[src/rtl/mem_ctrl_pkg.sv]
// Shared state encoding, default widths and the burst range helper for the data-memory access controller.
package mem_ctrl_pkg;

  localparam int ADDR_W = 8;
  localparam int DATA_W = 8;
  localparam int LEN_W  = 4;

  typedef enum logic [1:0] {
    IDLE,
    WR,
    RD,
    DRAIN
  } state_t;

  // True when the last beat of a burst starting at addr would lie past the top address.
  function automatic logic burst_overflows(input logic [ADDR_W-1:0] addr, input logic [LEN_W-1:0] len);
    logic [ADDR_W:0] last_addr;
    last_addr = {1'b0, addr} + (ADDR_W + 1)'(len);
    return last_addr[ADDR_W];
  endfunction

endpackage

[src/rtl/mem_access_ctrl_if.sv]
// Request, store-data, load-return and memory-side signals of the access controller.
// master = datapath plus memory environment, slave = the controller itself.
interface mem_access_ctrl_if import mem_ctrl_pkg::*; ();

  logic              req_valid;
  logic              req_ready;
  logic              req_write;
  logic [ADDR_W-1:0] req_addr;
  logic [LEN_W-1:0]  req_len;
  logic [DATA_W-1:0] wr_data;
  logic              wr_valid;
  logic              wr_ready;
  logic [DATA_W-1:0] rd_data;
  logic              rd_valid;
  logic              done;
  logic              err;
  logic              mem_read;
  logic              mem_write;
  logic [ADDR_W-1:0] mem_addr;
  logic [DATA_W-1:0] mem_wdata;
  logic [DATA_W-1:0] mem_rdata;

  modport master (
    output req_valid, req_write, req_addr, req_len, wr_data, wr_valid, mem_rdata,
    input  req_ready, wr_ready, rd_data, rd_valid, done, err,
           mem_read, mem_write, mem_addr, mem_wdata
  );

  modport slave (
    input  req_valid, req_write, req_addr, req_len, wr_data, wr_valid, mem_rdata,
    output req_ready, wr_ready, rd_data, rd_valid, done, err,
           mem_read, mem_write, mem_addr, mem_wdata
  );

endinterface

[src/rtl/mem_access_ctrl_rd_lat_pipe.sv]
// Valid shift register tracking issued reads through the memory's fixed read latency.
// empty means no beat is queued behind the one currently at the output stage.
module rd_lat_pipe #(
  parameter int DEPTH = 1
) (
  input  logic clk,
  input  logic rst,
  input  logic flush,
  input  logic in_valid,
  output logic valid,
  output logic empty
);

  logic [DEPTH-1:0] stage_reg;
  logic [DEPTH-1:0] stage_next;

  generate
    for (genvar gi = 0; gi < DEPTH; gi++) begin : g_stage
      if (gi == 0) begin : g_head
        assign stage_next[gi] = in_valid & ~flush;
      end else begin : g_tail
        assign stage_next[gi] = stage_reg[gi-1] & ~flush;
      end
    end
  endgenerate

  always_ff @(posedge clk or posedge rst) begin
    if (rst) begin
      stage_reg <= '0;
    end else begin
      stage_reg <= stage_next;
    end
  end

  assign valid = stage_reg[DEPTH-1];

  generate
    if (DEPTH == 1) begin : g_single
      assign empty = 1'b1;
    end else begin : g_multi
      assign empty = ~|stage_reg[DEPTH-2:0];
    end
  endgenerate

endmodule

[src/rtl/mem_access_ctrl.sv]
// Burst load/store initiator for the 256x8 data memory; hides the read latency behind a valid stream.
// Define MEM_ACCESS_BOUND_CHECK_EN to reject bursts running past the top address with an err pulse.
module mem_access_ctrl
  import mem_ctrl_pkg::*;
#(
  parameter int READ_LAT = 1
) (
  input  logic             clk,
  input  logic             rst,
  mem_access_ctrl_if.slave bus
);

  state_t            state_reg, state_next;
  logic [ADDR_W-1:0] addr_reg, addr_next;
  logic [LEN_W-1:0]  cnt_reg, cnt_next;
  logic              done_reg, done_next;
  logic              err_reg, err_next;
  logic              req_rdy, wr_rdy, rd_strobe, wr_strobe;
  logic              rd_issue;
  logic              oob;
  logic              pipe_valid, pipe_empty;

`ifdef MEM_ACCESS_BOUND_CHECK_EN
  assign oob = burst_overflows(bus.req_addr, bus.req_len);
`else
  assign oob = 1'b0;
`endif

  always_comb begin
    state_next = state_reg;
    addr_next  = addr_reg;
    cnt_next   = cnt_reg;
    done_next  = 1'b0;
    err_next   = 1'b0;
    req_rdy    = 1'b0;
    wr_rdy     = 1'b0;
    rd_strobe  = 1'b0;
    wr_strobe  = 1'b0;
    case (state_reg)
      IDLE: begin
        req_rdy = 1'b1;
        if (bus.req_valid) begin
          if (oob) begin
            err_next = 1'b1;
          end else begin
            addr_next  = bus.req_addr;
            cnt_next   = bus.req_len;
            state_next = bus.req_write ? WR : RD;
          end
        end
      end
      WR: begin
        wr_rdy    = 1'b1;
        wr_strobe = bus.wr_valid;
        if (bus.wr_valid) begin
          addr_next = addr_reg + 1'b1;
          cnt_next  = cnt_reg - 1'b1;
          if (cnt_reg == '0) begin
            state_next = IDLE;
            done_next  = 1'b1;
          end
        end
      end
      RD: begin
        rd_strobe = 1'b1;
        addr_next = addr_reg + 1'b1;
        cnt_next  = cnt_reg - 1'b1;
        if (cnt_reg == '0) begin
          state_next = DRAIN;
        end
      end
      DRAIN: begin
        // The final beat leaves the pipe on the same edge that returns us to IDLE.
        if (pipe_empty) begin
          state_next = IDLE;
        end
      end
      default: state_next = IDLE;
    endcase
  end

  always_ff @(posedge clk or posedge rst) begin
    if (rst) begin
      state_reg <= IDLE;
      addr_reg  <= '0;
      cnt_reg   <= '0;
      done_reg  <= 1'b0;
      err_reg   <= 1'b0;
    end else begin
      state_reg <= state_next;
      addr_reg  <= addr_next;
      cnt_reg   <= cnt_next;
      done_reg  <= done_next;
      err_reg   <= err_next;
    end
  end

  assign rd_issue = rd_strobe & ~rst;

  rd_lat_pipe #(
    .DEPTH (READ_LAT)
  ) u_rd_pipe (
    .clk      (clk),
    .rst      (rst),
    .flush    (state_reg == IDLE),
    .in_valid (rd_issue),
    .valid    (pipe_valid),
    .empty    (pipe_empty)
  );

  assign bus.req_ready = req_rdy;
  assign bus.wr_ready  = wr_rdy & ~rst;
  assign bus.mem_read  = rd_issue;
  assign bus.mem_write = wr_strobe & ~rst;
  assign bus.mem_addr  = addr_reg;
  assign bus.mem_wdata = bus.wr_data;
  assign bus.rd_valid  = pipe_valid;
  assign bus.rd_data   = pipe_valid ? bus.mem_rdata : '0;
  // Store completion is registered; load completion rides on the final returning beat.
  assign bus.done      = done_reg | ((state_reg == DRAIN) & pipe_valid & pipe_empty);
  assign bus.err       = err_reg;

endmodule

[src/flat_wrapper.sv]
// flat-port wrapper written by rule: the top's interface ports become plain ports
module mem_access_ctrl_flat import mem_ctrl_pkg::*;
#(
  parameter int READ_LAT = 1
)
  (clk, rst, bus_req_valid, bus_req_write, bus_req_addr, bus_req_len, bus_wr_data, bus_wr_valid, bus_mem_rdata, bus_req_ready, bus_wr_ready, bus_rd_data, bus_rd_valid, bus_done, bus_err, bus_mem_read, bus_mem_write, bus_mem_addr, bus_mem_wdata);
  mem_access_ctrl_if bus_i ();
  input  logic clk;
  input  logic rst;
  input wire logic [$bits(bus_i.req_valid)-1:0] bus_req_valid;
  input wire logic [$bits(bus_i.req_write)-1:0] bus_req_write;
  input wire logic [$bits(bus_i.req_addr)-1:0] bus_req_addr;
  input wire logic [$bits(bus_i.req_len)-1:0] bus_req_len;
  input wire logic [$bits(bus_i.wr_data)-1:0] bus_wr_data;
  input wire logic [$bits(bus_i.wr_valid)-1:0] bus_wr_valid;
  input wire logic [$bits(bus_i.mem_rdata)-1:0] bus_mem_rdata;
  output wire logic [$bits(bus_i.req_ready)-1:0] bus_req_ready;
  output wire logic [$bits(bus_i.wr_ready)-1:0] bus_wr_ready;
  output wire logic [$bits(bus_i.rd_data)-1:0] bus_rd_data;
  output wire logic [$bits(bus_i.rd_valid)-1:0] bus_rd_valid;
  output wire logic [$bits(bus_i.done)-1:0] bus_done;
  output wire logic [$bits(bus_i.err)-1:0] bus_err;
  output wire logic [$bits(bus_i.mem_read)-1:0] bus_mem_read;
  output wire logic [$bits(bus_i.mem_write)-1:0] bus_mem_write;
  output wire logic [$bits(bus_i.mem_addr)-1:0] bus_mem_addr;
  output wire logic [$bits(bus_i.mem_wdata)-1:0] bus_mem_wdata;
  assign bus_i.req_valid = bus_req_valid;
  assign bus_i.req_write = bus_req_write;
  assign bus_i.req_addr = bus_req_addr;
  assign bus_i.req_len = bus_req_len;
  assign bus_i.wr_data = bus_wr_data;
  assign bus_i.wr_valid = bus_wr_valid;
  assign bus_i.mem_rdata = bus_mem_rdata;
  assign bus_req_ready = bus_i.req_ready;
  assign bus_wr_ready = bus_i.wr_ready;
  assign bus_rd_data = bus_i.rd_data;
  assign bus_rd_valid = bus_i.rd_valid;
  assign bus_done = bus_i.done;
  assign bus_err = bus_i.err;
  assign bus_mem_read = bus_i.mem_read;
  assign bus_mem_write = bus_i.mem_write;
  assign bus_mem_addr = bus_i.mem_addr;
  assign bus_mem_wdata = bus_i.mem_wdata;
  mem_access_ctrl #(.READ_LAT(READ_LAT)) u_core (.clk(clk), .rst(rst), .bus(bus_i));
endmodule
[config.mk]
export PLATFORM = ihp-sg13g2
export DESIGN_NAME = mem_access_ctrl_flat
export DESIGN_NICKNAME = d
export VERILOG_FILES = /design/src/rtl/mem_ctrl_pkg.sv /design/src/rtl/mem_access_ctrl_if.sv /design/src/rtl/mem_access_ctrl_rd_lat_pipe.sv /design/src/rtl/mem_access_ctrl.sv /design/src/flat_wrapper.sv
export SDC_FILE = /design/constraint.sdc
export NUM_CORES = 1
export LEC_CHECK = 0
export BUFFER_PORTS_ARGS = -buffer_cell sg13g2_buf_2
export CAP_MARGIN = 20
export CORE_AREA = 18 18 81 84
export DETAILED_ROUTE_END_ITERATION = 10
export DIE_AREA = 0 0 99 102
export PLACE_DENSITY = 0.93
export SYNTH_ARGS = -nofsm -noshare
export SYNTH_HDL_FRONTEND = slang
export SYNTH_SLANG_ARGS = --single-unit
[constraint.sdc]
create_clock -name clk -period 1.7 [get_ports clk]
set_clock_uncertainty 0.05 [all_clocks]
set_input_delay 0.34 -clock clk [delete_from_list [all_inputs] [get_ports clk]]
set_output_delay 0.34 -clock clk [all_outputs]
set_load 0.02 [all_outputs]
Yosys cells after proc, flatten, opt, wreduce, memory -nomap -nowiden
Index checks and enable logic that the tools add are counted.
W data, S select, Z words.

word-level totals
  register bits after elaboration = 16
  bits in latches = 0
  RAM bits = 0
  bits in read-only memories = 0
  word-level logic and storage cells = 47
  memories kept = 0

operators by class
  add/subtract/negate cells = 2
  multipliers = 0
  div/mod/pow operators = 0
  magnitude comparators = 0
  equal/unequal tests = 7
  shifts and indexed selects = 0
  mux-type cells = 20
  bitwise gates (word level) = 8
  reductions and logical operators = 5

operators by type and width
  kind                   count
  $mux W8                3
  $pmux W8 S3            1
  $pmux W4 S3            1
  $mux W2                5
  $add A8 B1 Y8 const B  1
  $mux W4                2
  $pmux W2 S4            1
  $mux W1                7
  $and A1 B1 Y1          5
  $eq A2 B2 Y1 const B   2
  $logic_not A4 Y1       1
  $ne A2 B1 Y1 const B   2
  $ne A2 B2 Y1 const B   2
  $reduce_and A4 Y1      1
  $sub A4 B1 Y4 const B  1
  $reduce_and A3 Y1      1
  $reduce_bool A3 Y1     1
  $eq A2 B1 Y1 const B   1
  $logic_not A2 Y1       1
  $not A1 Y1             2
  $or A1 B1 Y1           1

Depth between registers and ports, before layout
Gate-level depths: netlist of run 1.

  depth after elaboration = 4
  mapped depth = 6
  mapped depth without buffers = 4

By module
From an unflattened synthesis of run 1, not the netlist that was laid out.

second synthesis, totals
  cell total of the unflattened synthesis = 136
  area, all modules = 1964.8 sq um

modules (own cells, without submodules)
  module           times used  cells an instance  area each (sq um)  seq. area each (sq um)
  mem_access_ctrl  1           131                1883.2             734.8
  rd_lat_pipe      1           5                  81.6               49.0

Least setup slack after synthesis of run 1
OpenSTA, ideal clock, no wires.

  kind = register -> register
  start = reg u_core.addr_reg[0], in the netlist u_core.bus.mem_addr[0]
  end = reg u_core.addr_reg[7], in the netlist u_core.bus.mem_addr[7]
  library setup time = 0.118 ns
  arrival time = 0.909 ns
  path slack = 0.624 ns
  stages on the path, launching flop included = 5
  clock period less this slack = 1.076 ns
  path through = dfrbpq_1 > and4_1 > and4_1 > nand4_1 > and3_1

between the ends
  cells in the longest elaborated chain, start to end = 3

RTL lines
  item                    RTL line                                      RTL
  from (decl)             mem_access_ctrl.sv:14                         logic [ADDR_W-1:0] addr_reg, addr_next;
  from (signal assigned)  mem_access_ctrl.sv:91                         addr_reg <= addr_next;
  $add A8 B1 Y8 *         mem_access_ctrl.sv:56, mem_access_ctrl.sv:66
  $mux W8                 mem_access_ctrl.sv:55                         if (bus.wr_valid) begin
  $pmux W8 S3 *           mem_access_ctrl.sv:39                         case (state_reg)

Mark *: on every way between the ends. The rest lies on a longest branch, timed or not. The select of a mux whose other input is x is not followed.
A chain may end at the register's enable or synchronous reset.

Final worst setup path of run 1
  start = reg u_core.state_reg[0]
  end = out bus_mem_write

between the ends
  cells in the longest elaborated chain, start to end = 3

RTL lines
  item                    RTL line                RTL
  from (decl)             mem_access_ctrl.sv:13   state_t state_reg, state_next;
  from (signal assigned)  mem_access_ctrl.sv:90   state_reg <= state_next;
  $eq A2 B1 Y1            mem_access_ctrl.sv:39
  $mux W1                 mem_access_ctrl.sv:39
  $and A1 B1 Y1           mem_access_ctrl.sv:114  assign bus.mem_write = wr_strobe & ~rst;
  to (decl)               flat_wrapper.sv:24      output wire logic [$bits(bus_i.mem_write)-1:0] bus_mem_write;

No other way between the ends.

==> results.txt, run 1 <==
----------------------------------------------------
[Cells and area]
  Final #Nets ... 212
  N_diodes ... 0
  Growth of design area from synthesis to finish ... 20.52%
  Fin cells ... 177
  Most frequent cells in the layout ... sg13g2_buf_2, sg13g2_dfrbpq_1, sg13g2_o21ai_1
  Fill cell instance count of the final layout ... 244
  Number of flip-flops under the largest register name ... 8
  Leading cell type in the layout, fill and taps excluded ... sg13g2_buf_2
  Fraction of layout instances using a drive strength above 1 ... 0.3107

[Hold path]
  Startpoint of the tightest hold check path ... u_core.bus.mem_addr[6]
  Number of instances on the worst hold path ... 2
  Hold Crit Class ... reg -> reg
  Endpoint with the worst hold slack ... u_core.bus.mem_addr[6]

[Worst setup path]
  Crit path buf inv count ... 2
  Family of cells with the greatest summed delay on the critical path ... buffers and inverters
  FF-to-FF setup slack ... 460 ps
  Critical Path Max Stage Delay ... 260 ps
  Slowest-stage cell, CP ... sg13g2_dfrbpq_1
  Worst path required time ... 1310 ps
  Reg2Reg Depth ... 5
  Worst reg2reg path endpoint ... u_core.bus.mem_addr[5]
  CP cell instances ... buf_1 -> and2_1 -> nand2_1 -> nor2_1 -> buf_2
  CP Data Arrival Time ... 1000 ps
  Endpoint kind of the worst setup timing path ... primary output
  Critical path peak fanout ... 6
  CP Class ... reg -> out
  Startpoint of the most critical register-to-register path ... u_core.state_reg[1]
  Kind of start point of the critical path ... register

[Floorplan]
  Overall die area ... 10100 µm²
  I/O pins ... 64
  Number of standard-cell rows in the floorplan ... 17
  Vertical die dimension ... 102 µm
  Core region area ... 4010 µm²
  Tap cell count ... 0
  Initial core utilization ... 0.4697
  Die width ... 99 µm

[Placement]
  Placed cells ... 172
  Post-DP HPWL ... 3737 µm
  PortBufs ... 46
  Last weighted congestion value of the routability-driven placer ... 0.4899

[Detailed routing]
  Detail-routed via count per cell ... 5.977
  Vias ... 1058
  DRC violations left ... 0
  Antenna violation net count after detailed routing ... 0
  Pre-Repair DR Iteration Count ... 4
  Aggregate routed wire length ... 4419 µm
  Violation count after the first detailed-routing iteration ... 82
  Routed len/inst ... 24.97 µm

[STA]
  Maximum clock rate ... 721.5 MHz
  Minimum clock period ... 1386 ps
  RSZ-0062 raised after global routing ... false
  Tcrit/Tclk final ... 0.8153
  Slew at the pin closest to its max-slew limit ... 315.1 ps
  Pins over their fanout limit ... 0
  Setup_tns ... 0 ps
  Slew Limit Fails ... 0
  Number of hold violations in the final report ... 0
  Number of setup violations in the final report ... 0
  Max-Slew Margin vs Limit ... 0.8743

[GRT]
  Metal4 track utilization from global routing ... 0
  Total congestion overflow ... 0
  Metal3 Resource Use GR ... 0.08733
  Number of global-route vias before repair ... 1038
  First-pass GRT wire length ... 6926 µm
  Global-route layer with the greatest usage ... Metal2
  Initial antenna violation count ... 0
  Maximum number of pins on one net before global-route repair ... 9
  Metal2 track demand over resource in global routing ... 0.1744
  Total routing usage reported by global routing ... 0.06320

[Pwr]
  Power Dens Cells ... 732.0 nW/µm²
  Worst IR drop on VDD ... 5.603 mV
  Total leakage power ... 118.8 nW
  Sequential group share of total power ... 0.507
  Clock network fraction of design power ... 0.079
  Net switching component of the power ... 587.9 µW
  Switch share ... 0.3538
  Internal Power ... 1.074 mW
  Share of power burned in combinational logic ... 0.414

[Yosys]
  Syn Area/Cell ... 14.38 µm²
  Prevailing post-synth register cell ... sg13g2_dfrbpq_1
  Distinct cell type count of the synthesized netlist ... 28
  Mapped Area ... 1883 µm²
  Fraction of the yosys area taken by sequential cells ... 0.4162
  Yosys warning count ... 1
  Post-synthesis register bit count ... 16
  Synthesized netlist net count ... 164
  Gate Count Post-Synth ... 131

[CTS]
  TritonCTS Buffers ... 5
  Setup repair bufs after CTS ... 0
  Worst skew pair latency ... 170 ps
  Root buffer selected by CTS ... sg13g2_buf_2
  Register clock-pin slew on the reported worst setup and hold paths ... 50 ps
  CTS Sinks ... 16
  CTS H-tree lvls ... 2
  Clock tree from TritonCTS ... built
  Maximum number of buffers from clock root to sink ... 2
  Quantity of gates resized following cts ... 0
  Total of hold buffers inserted after clock tree synthesis ... 0

[Run status]
  Outcome ... finished clean

[Flow run]
  Max cap viols ... 0

----------------------------------------------------
[cell families (layout without fill, tap and decap cells)]
family                 count (synthesis)  after routing  share of synthesized area
AO/OA/AOI/OAI                         37             37                     0.2022
AND/OR/NAND/NOR                       53             53                     0.2621
XOR/XNOR                               2              2                    0.01542
flip-flops                            16             16                     0.4162
other                                  1              1                   0.003854
buffers and inverters                 22             68                     0.1002
[worst max-delay path by stage]
stage,slack [ps],to,start,depth (start not counted)
finish,310,bus_mem_write,u_core.state_reg[0],5
global route,220,bus_mem_write,u_core.state_reg[0],5
CTS,310,bus_mem_write,u_core.state_reg[0],5
detailed placement,410,u_core.bus.mem_addr[6],bus_wr_valid,7
global placement,450,u_core.bus.mem_addr[0],bus_wr_valid,7
floorplan,620,u_core.bus.mem_addr[7],u_core.bus.mem_addr[0],4
[worst reg2reg max path, stage by stage (launching register included)]
cell and delay [ps]:
sg13g2_dfrbpq_1 280, sg13g2_xor2_1 340, sg13g2_buf_2 210, sg13g2_nand4_1 120
sg13g2_o21ai_1 60, sg13g2_a21oi_1 70
[cells in the mapped netlist, types with 3 or more instances]
library cell / instances / area, µm²
sg13g2_buf_1: 9 / 65.32
sg13g2_nand3_1: 5 / 45.36
sg13g2_nand2_1: 6 / 43.55
sg13g2_a21o_1: 6 / 76.20
sg13g2_o21ai_1: 14 / 127.0
sg13g2_a22oi_1: 4 / 43.39
sg13g2_nor2_1: 7 / 50.80
sg13g2_and3_1: 3 / 38.10
sg13g2_and2_1: 13 / 117.9
sg13g2_dfrbpq_1: 16 / 783.8
sg13g2_a21oi_1: 10 / 90.72
sg13g2_nand2b_1: 5 / 45.36
sg13g2_inv_1: 8 / 43.55
sg13g2_nor3_1: 6 / 54.43
[stage by stage]
| step | total power, mW | util | hold WS (ps) | area [µm²] | setup slack (ps) |
|---|---|---|---|---|---|
| 3_5_place_dp | 1.530 | 0.5548 | 238.9 | 2224 | 407.6 |
| 4_1_cts | 1.662 | 0.5661 | 252.8 | 2270 | 314.2 |
| 3_3_place_gp | 1.494 | 0.5548 | 236.8 | 2224 | 448.7 |
| 5_1_grt | 1.780 | 0.5661 | 257.3 | 2270 | 216.5 |
| 2_1_floorplan | 1.340 | - | 224.5 | 1883 | 623.6 |
| 6_report | 1.662 | 0.5661 | 252.6 | 2270 | 313.9 |
[power by group through the flow]
stage	Clock (mW)	Combinational [mW]	Sequential (mW)
2_1_floorplan	0	0.482	0.858
3_3_place_gp	0	0.657	0.837
3_5_place_dp	0	0.682	0.848
4_1_cts	0.136	0.684	0.842
5_1_grt	0.154	0.765	0.861
6_report	0.131	0.687	0.843
[per-layer routing]
layer   routed length (µm)  vias up
Metal1                   -      548
Metal2                2423      475
Metal3                1813       35
Metal4                 181        0
Metal5                   0        -
[final cells by class]
class	count	area, µm²	area share
multi-input combinational	92	903.6	0.3981
sequential	16	783.8	0.3453
timing repair buffer	55	486.3	0.2142
clock buffer	5	45.36	0.01998
inverter	8	43.55	0.01918
tie	1	7.258	0.003197
Note: power is estimated with default switching activity, not from simulation.
==> run 2: changes to the inputs <==
--- a/config.mk
+++ b/config.mk
@@ -7,10 +7,9 @@
 export LEC_CHECK = 0
 export BUFFER_PORTS_ARGS = -buffer_cell sg13g2_buf_2
 export CAP_MARGIN = 20
-export CORE_AREA = 18 18 81 84
+export CORE_UTILIZATION = 42
 export DETAILED_ROUTE_END_ITERATION = 10
-export DIE_AREA = 0 0 99 102
-export PLACE_DENSITY = 0.93
+export PLACE_DENSITY = 0.87
 export SYNTH_ARGS = -nofsm -noshare
 export SYNTH_HDL_FRONTEND = slang
 export SYNTH_SLANG_ARGS = --single-unit
==> constraint.sdc (replaced) <==
create_clock -name clk -period 1.2 [get_ports clk]
set_clock_uncertainty 0.05 [all_clocks]
set_input_delay 0.24 -clock clk [delete_from_list [all_inputs] [get_ports clk]]
set_output_delay 0.24 -clock clk [all_outputs]
set_load 0.02 [all_outputs]
==> results.txt, run 2 (synthesis results as in run 1) <==
----------------------------------------------------
[Cells and area]
  N_diodes ... 0 (unchanged)
  Number of flip-flops under the largest register name ... 8 (unchanged)
  Growth of design area from synthesis to finish ... 22.64%
  Reg area ... 787.5 µm² (+0.46%)
  Most frequent cells in the layout ... sg13g2_buf_2, sg13g2_o21ai_1, sg13g2_dfrbpq_1
  Fraction of layout instances using a drive strength above 1 ... 0.3204 (+0.009708)
  Final #Nets ... 216 (+1.9%)
  Leading cell type in the layout, fill and taps excluded ... sg13g2_buf_2
  Area of combinational cells with multiple inputs ... 903.6 µm² (unchanged)
  Fill cell instance count of the final layout ... 247 (+1.2%)

[STA]
  Tcrit/Tclk final ... 0.9394
  RSZ-0062 raised after global routing ... false
  Number of setup violations in the final report ... 0 (unchanged)
  Minimum clock period ... 1127 ps
  Hold slack ... 153.9 ps (-98.66 ps)
  Maximum clock rate ... 887.1 MHz
  Number of hold violations in the final report ... 0 (unchanged)
  Pins over their fanout limit ... 0 (unchanged)
  Slew Limit Fails ... 0 (unchanged)
  Slew at the pin closest to its max-slew limit ... 250.6 ps (-64.54 ps)
  Final setup slack of the worst path ... 72.69 ps (-241.2 ps)
  Max-Slew Margin vs Limit ... 0.9001 (+0.02574)
  Setup_tns ... 0 ps (unchanged)

[Worst setup path]
  Worst path required time ... 1220 ps (-90 ps)
  CP Class ... reg -> reg
  Worst reg2reg path endpoint ... u_core.cnt_reg[1]
  FF-to-FF setup slack ... 70 ps (-390 ps)
  Critical path peak fanout ... 7 (+1)
  Reg2Reg Depth ... 6 (+1)
  Endpoint kind of the worst setup timing path ... register
  Slowest-stage cell, CP ... sg13g2_xnor2_1
  CP cell instances ... buf_2 -> xnor2_1 -> buf_1 -> nand2_1 -> a21oi_1 -> a21o_1
  Startpoint of the most critical register-to-register path ... u_core.state_reg[0]
  Kind of start point of the critical path ... register
  CP Data Arrival Time ... 1150 ps (+150 ps)
  Critical Path Max Stage Delay ... 230 ps (-30 ps)

[Detailed routing]
  Aggregate routed wire length ... 4419 µm (unchanged)
  Vias ... 1066 (+0.76%)
  DRC violations left ... 0 (unchanged)
  Pre-Repair DR Iteration Count ... 4 (unchanged)
  Detail-routed via count per cell ... 5.890 (-1.5%)
  Violation count after the first detailed-routing iteration ... 88 (+7.3%)
  Antenna violation net count after detailed routing ... 0 (unchanged)
  Routed len/inst ... 24.41 µm (-2.2%)

[Placement]
  Pre-CTS setup slack ... 69.60 ps (-338.0 ps)
  PortBufs ... 46 (unchanged)
  Last weighted congestion value of the routability-driven placer ... 0.6084 (+24%)
  Post-DP HPWL ... 3633 µm (-2.8%)

[Run status]
  Outcome ... finished clean

[Floorplan]
  Vertical die dimension ... 102.0 µm (about the same)
  Initial core utilization ... 0.4425 (-0.02723)
  Number of standard-cell rows in the floorplan ... 17 (unchanged)
  Overall die area ... 10400 µm² (+3.0%)
  Core region area ... 4257 µm² (+6.2%)
  Tap cell count ... 0 (unchanged)
  I/O pins ... 64 (unchanged)
  Die width ... 102.0 µm (+3.0%)

[GRT]
  Total routing usage reported by global routing ... 0.06105 (-0.002156)
  Initial antenna violation count ... 0 (unchanged)
  Maximum number of pins on one net before global-route repair ... 9 (unchanged)
  First-pass GRT wire length ... 6919 µm (-0.10%)
  Total congestion overflow ... 0 (unchanged)
  Number of global-route vias before repair ... 1034 (-0.39%)

[Hold path]
  Hold Crit Class ... in -> reg
  Startpoint of the tightest hold check path ... rst
  Number of instances on the worst hold path ... 2 (unchanged)
  Endpoint with the worst hold slack ... u_core.u_rd_pipe.valid

[CTS]
  CTS Sinks ... 16 (unchanged)
  Worst skew pair latency ... 180 ps (about the same)
  Root buffer selected by CTS ... sg13g2_buf_2
  Maximum number of buffers from clock root to sink ... 2 (unchanged)
  TritonCTS Buffers ... 5 (unchanged)
  Clock tree from TritonCTS ... built
  Register clock-pin slew on the reported worst setup and hold paths ... 50 ps (about the same)
  CTS H-tree lvls ... 2 (unchanged)

[Pwr]
  Total leakage power ... 134.6 nW (+13%)
  Worst IR drop on VDD ... 7.485 mV (+34%)
  Power Dens Cells ... 1047 nW/µm² (+43%)

[Flow run]
  Max cap viols ... 0 (unchanged)

----------------------------------------------------
==> run 2: cell count changes in the layout (fill, tap and decap cells not counted), sizes merged <==
cell  change
buf       +4
==> run 2: worst max-delay path: cells and delay by family (launching register included) <==
kind | cells | cell delay [ps]
buffers and inverters | 2 | 280
XOR/XNOR | 1 | 230
AO/OA/AOI/OAI | 2 | 190
flip-flops | 1 | 190
AND/OR/NAND/NOR | 1 | 80
==> run 2: metal layers <==
metal,vias up,routed length (µm),track usage
Metal1,557,-,-
Metal3,31,1741,0.08119
Metal2,478,2565,0.1760
Metal4,0,113,0.0004669
Metal5,-,0,0
==> run 2: worst max-delay path by stage <==
stage	from	end	slack [ps]	cells past startpoint
6_report	u_core.state_reg[0]	u_core.cnt_reg[1]	70	6
3_3_place_gp	bus_wr_valid	u_core.cnt_reg[2]	150	6
5_1_grt	u_core.state_reg[0]	u_core.cnt_reg[0]	7	6
2_1_floorplan	u_core.bus.mem_addr[0]	u_core.bus.mem_addr[7]	120	4
4_1_cts	u_core.state_reg[0]	bus_mem_write	8	5
3_5_place_dp	u_core.state_reg[1]	u_core.bus.mem_addr[4]	70	5
==> run 2: stage by stage <==
stage          area [µm²]    util  power [mW]  instances
6_report             2310  0.5426       2.419        181
4_1_cts              2292  0.5384       2.394        180
2_1_floorplan        1883       -       1.899        131
3_3_place_gp         2243  0.5269       2.130        175
3_5_place_dp         2243  0.5269       2.195        175
5_1_grt              2310  0.5426       2.584        181
==> run 2: where the power goes <==
part / internal, mW / switching (mW)
registers: 1.03 / 0.137
logic: 0.437 / 0.620
clock network: 0.0822 / 0.111
total: 1.55 / 0.869
==> run 2: what timing repair did <==
item	4_1_cts	5_1_grt
gates cloned	0	0
pin swaps	0	1
resized for setup	2	3
setup buffers	0	1
hold buffers	0	0
endpoints found under the setup margin	3	12
==> run 2: cell type report <==
type                       instances  area share
inverter                           8     0.01885
timing repair buffer              59      0.2262
multi-input combinational         92      0.3912
tie                                1    0.003142
clock buffer                       5     0.01964
sequential                        16      0.3409
==> run 3: changes to the inputs <==
--- a/config.mk
+++ b/config.mk
@@ -10,6 +10,7 @@
 export CORE_UTILIZATION = 42
 export DETAILED_ROUTE_END_ITERATION = 10
 export PLACE_DENSITY = 0.87
+export REMOVE_ABC_BUFFERS = 1
 export SYNTH_ARGS = -nofsm -noshare
 export SYNTH_HDL_FRONTEND = slang
 export SYNTH_SLANG_ARGS = --single-unit
==> results.txt, run 3 (synthesis results as in run 1) <==
----------------------------------------------------
[STA]
  Slew Limit Fails ... 0 (unchanged)
  Slew at the pin closest to its max-slew limit ... 221.4 ps (-29.21 ps)
  Max-Slew Margin vs Limit ... 0.9117 (+0.01165)
  RSZ-0062 raised after global routing ... false
  Setup_tns ... 0 ps (unchanged)
  Tcrit/Tclk final ... 0.9234 (-0.01602)
  Maximum clock rate ... 902.5 MHz (+1.7%)
  Number of setup violations in the final report ... 0 (unchanged)
  Pins over their fanout limit ... 0 (unchanged)
  Number of hold violations in the final report ... 0 (unchanged)
  Minimum clock period ... 1108 ps (-19.23 ps)

[Pwr]
  Worst IR drop on VDD ... 6.621 mV (-12%)
  Power Dens Cells ... 1049 nW/µm² (+0.21%)
  Net switching component of the power ... 882.7 µW (+1.6%)
  Internal Power ... 1.579 mW (+1.9%)
  Share of power burned in combinational logic ... 0.441 (+0.004)
  Sequential group share of total power ... 0.476 (-0.007)
  Clock network fraction of design power ... 0.083 (+0.003)
  Switch share ... 0.3585 (-0.0005615)
  Total leakage power ... 130.6 nW (-3.0%)

[Flow run]
  Max cap viols ... 0 (unchanged)

[CTS]
  Register clock-pin slew on the reported worst setup and hold paths ... 50 ps (about the same)
  TritonCTS Buffers ... 5 (unchanged)
  Maximum number of buffers from clock root to sink ... 2 (unchanged)
  Total of hold buffers inserted after clock tree synthesis ... 0 (unchanged)
  Root buffer selected by CTS ... sg13g2_buf_2
  CTS H-tree lvls ... 2 (unchanged)
  Clock tree from TritonCTS ... built
  Worst skew pair latency ... 190 ps (about the same)
  CTS Sinks ... 16 (unchanged)

[Hold path]
  Startpoint of the tightest hold check path ... rst
  Number of instances on the worst hold path ... 2 (unchanged)
  Hold Crit Class ... in -> reg

[GRT]
  Total routing usage reported by global routing ... 0.06343 (+0.002382)
  Number of global-route vias before repair ... 1105 (+6.9%)
  First-pass GRT wire length ... 7264 µm (+5.0%)
  Total congestion overflow ... 0 (unchanged)
  Maximum number of pins on one net before global-route repair ... 9 (unchanged)
  Initial antenna violation count ... 0 (unchanged)

[Worst setup path]
  Worst path required time ... 910 ps (-310 ps)
  CP Launch Point ... u_core.state_reg[0]
  Critical path peak fanout ... 6 (-1)
  Startpoint of the most critical register-to-register path ... u_core.state_reg[0]
  Kind of start point of the critical path ... register
  CP Data Arrival Time ... 820 ps (-330 ps)
  FF-to-FF setup slack ... 120 ps (+50 ps)
  CP Class ... reg -> out
  Endpoint kind of the worst setup timing path ... primary output
  Reg2Reg Depth ... 6 (unchanged)

[Cells and area]
  Number of flip-flops under the largest register name ... 8 (unchanged)
  Leading cell type in the layout, fill and taps excluded ... sg13g2_buf_2
  Final #Nets ... 217 (+0.46%)
  Most frequent cells in the layout ... sg13g2_buf_2, sg13g2_o21ai_1, sg13g2_dfrbpq_1
  Fraction of layout instances using a drive strength above 1 ... 0.3352 (+0.01472)
  Core Util, Final ... 0.5512 (+0.008525)
  N_diodes ... 0 (unchanged)
  Growth of design area from synthesis to finish ... 24.57%

[Floorplan]
  I/O pins ... 64 (unchanged)
  Tap cell count ... 0 (unchanged)
  Initial core utilization ... 0.4425 (unchanged)
  Die width ... 102.0 µm (unchanged)
  Core region area ... 4257 µm² (unchanged)
  Overall die area ... 10400 µm² (unchanged)
  Number of standard-cell rows in the floorplan ... 17 (unchanged)
  Vertical die dimension ... 102.0 µm (unchanged)

[Placement]
  Post-DP HPWL ... 3698 µm (+1.8%)
  PortBufs ... 46 (unchanged)
  Last weighted congestion value of the routability-driven placer ... 0.6111 (+0.44%)

[Detailed routing]
  Pre-Repair DR Iteration Count ... 4 (unchanged)
  Detail-routed via count per cell ... 6.110 (+3.7%)
  Vias ... 1112 (+4.3%)
  Routed len/inst ... 25.20 µm (+3.2%)
  Violation count after the first detailed-routing iteration ... 63 (-28%)
  Antenna violation net count after detailed routing ... 0 (unchanged)
  DRC violations left ... 0 (unchanged)
  Aggregate routed wire length ... 4586 µm (+3.8%)

[Run status]
  Outcome ... finished clean

----------------------------------------------------
## run 3: final cells by class
| type | instances | area [µm²] |
|---|---|---|
| tie cells | 1 | 7.258 |
| clock buffers | 5 | 45.36 |
| flip-flops and latches | 16 | 787.5 |
| fillers | 262 | 1911 |
| inverters | 8 | 43.55 |
| repair buffers | 60 | 558.8 |
| multi-input cells | 92 | 903.6 |
## run 3: timing repair
item / 4_1_cts / 5_1_grt
pin swaps: 0 / 0
hold endpoints to repair: 0 / 0
gates resized for setup: 2 / 3
cloned: 0 / 0
setup endpoints to repair: 2 / 5
setup buffers: 0 / 1
## run 3: final timing paths
kind | end
worst max-delay path | bus_mem_write
worst min-delay path | u_core.u_rd_pipe.valid
worst max register to register | u_core.bus.mem_addr[0]
worst min register to register | u_core.cnt_reg[3]
max in group asynchronous | u_core.bus.mem_addr[0]
min in group asynchronous | u_core.state_reg[1]
## run 3: metrics by stage
step	instance area (µm²)	power (mW)	cells	hold slack [ps]	worst slack [ps]
floorplan	1738	1.793	117	224.9	25.91
global placement	2270	2.151	176	237.5	157.3
detailed placement	2270	2.207	176	250.4	129.9
CTS	2319	2.421	181	149.1	14.34
global route	2346	2.621	182	122.7	8.978
finish	2346	2.462	182	155.0	91.92
## run 3: power by group through the flow
stage          Sequential (mW)  Combinational, mW  Clock [mW]
5_1_grt                   1.19               1.19       0.236
3_3_place_gp              1.16              0.986           0
4_1_cts                   1.17               1.04       0.209
2_1_floorplan             1.23              0.558           0
6_report                  1.17               1.08       0.204
3_5_place_dp              1.18               1.02           0
## run 3: per-layer routing
metal / vias to the layer above / wire length (µm) / global-route usage
Metal4: 2 / 148 / 0
Metal2: 512 / 2275 / 0.1597
Metal3: 39 / 2160 / 0.1017
Metal1: 559 / - / -
Metal5: - / 2 / 0
## run 3: critical path: stages (launching register included)
cell,delay [ps]
sg13g2_dfrbpq_2,210
sg13g2_buf_8,80
sg13g2_and2_1,100
sg13g2_nand2_1,70
sg13g2_nor2_1,60
sg13g2_buf_2,110
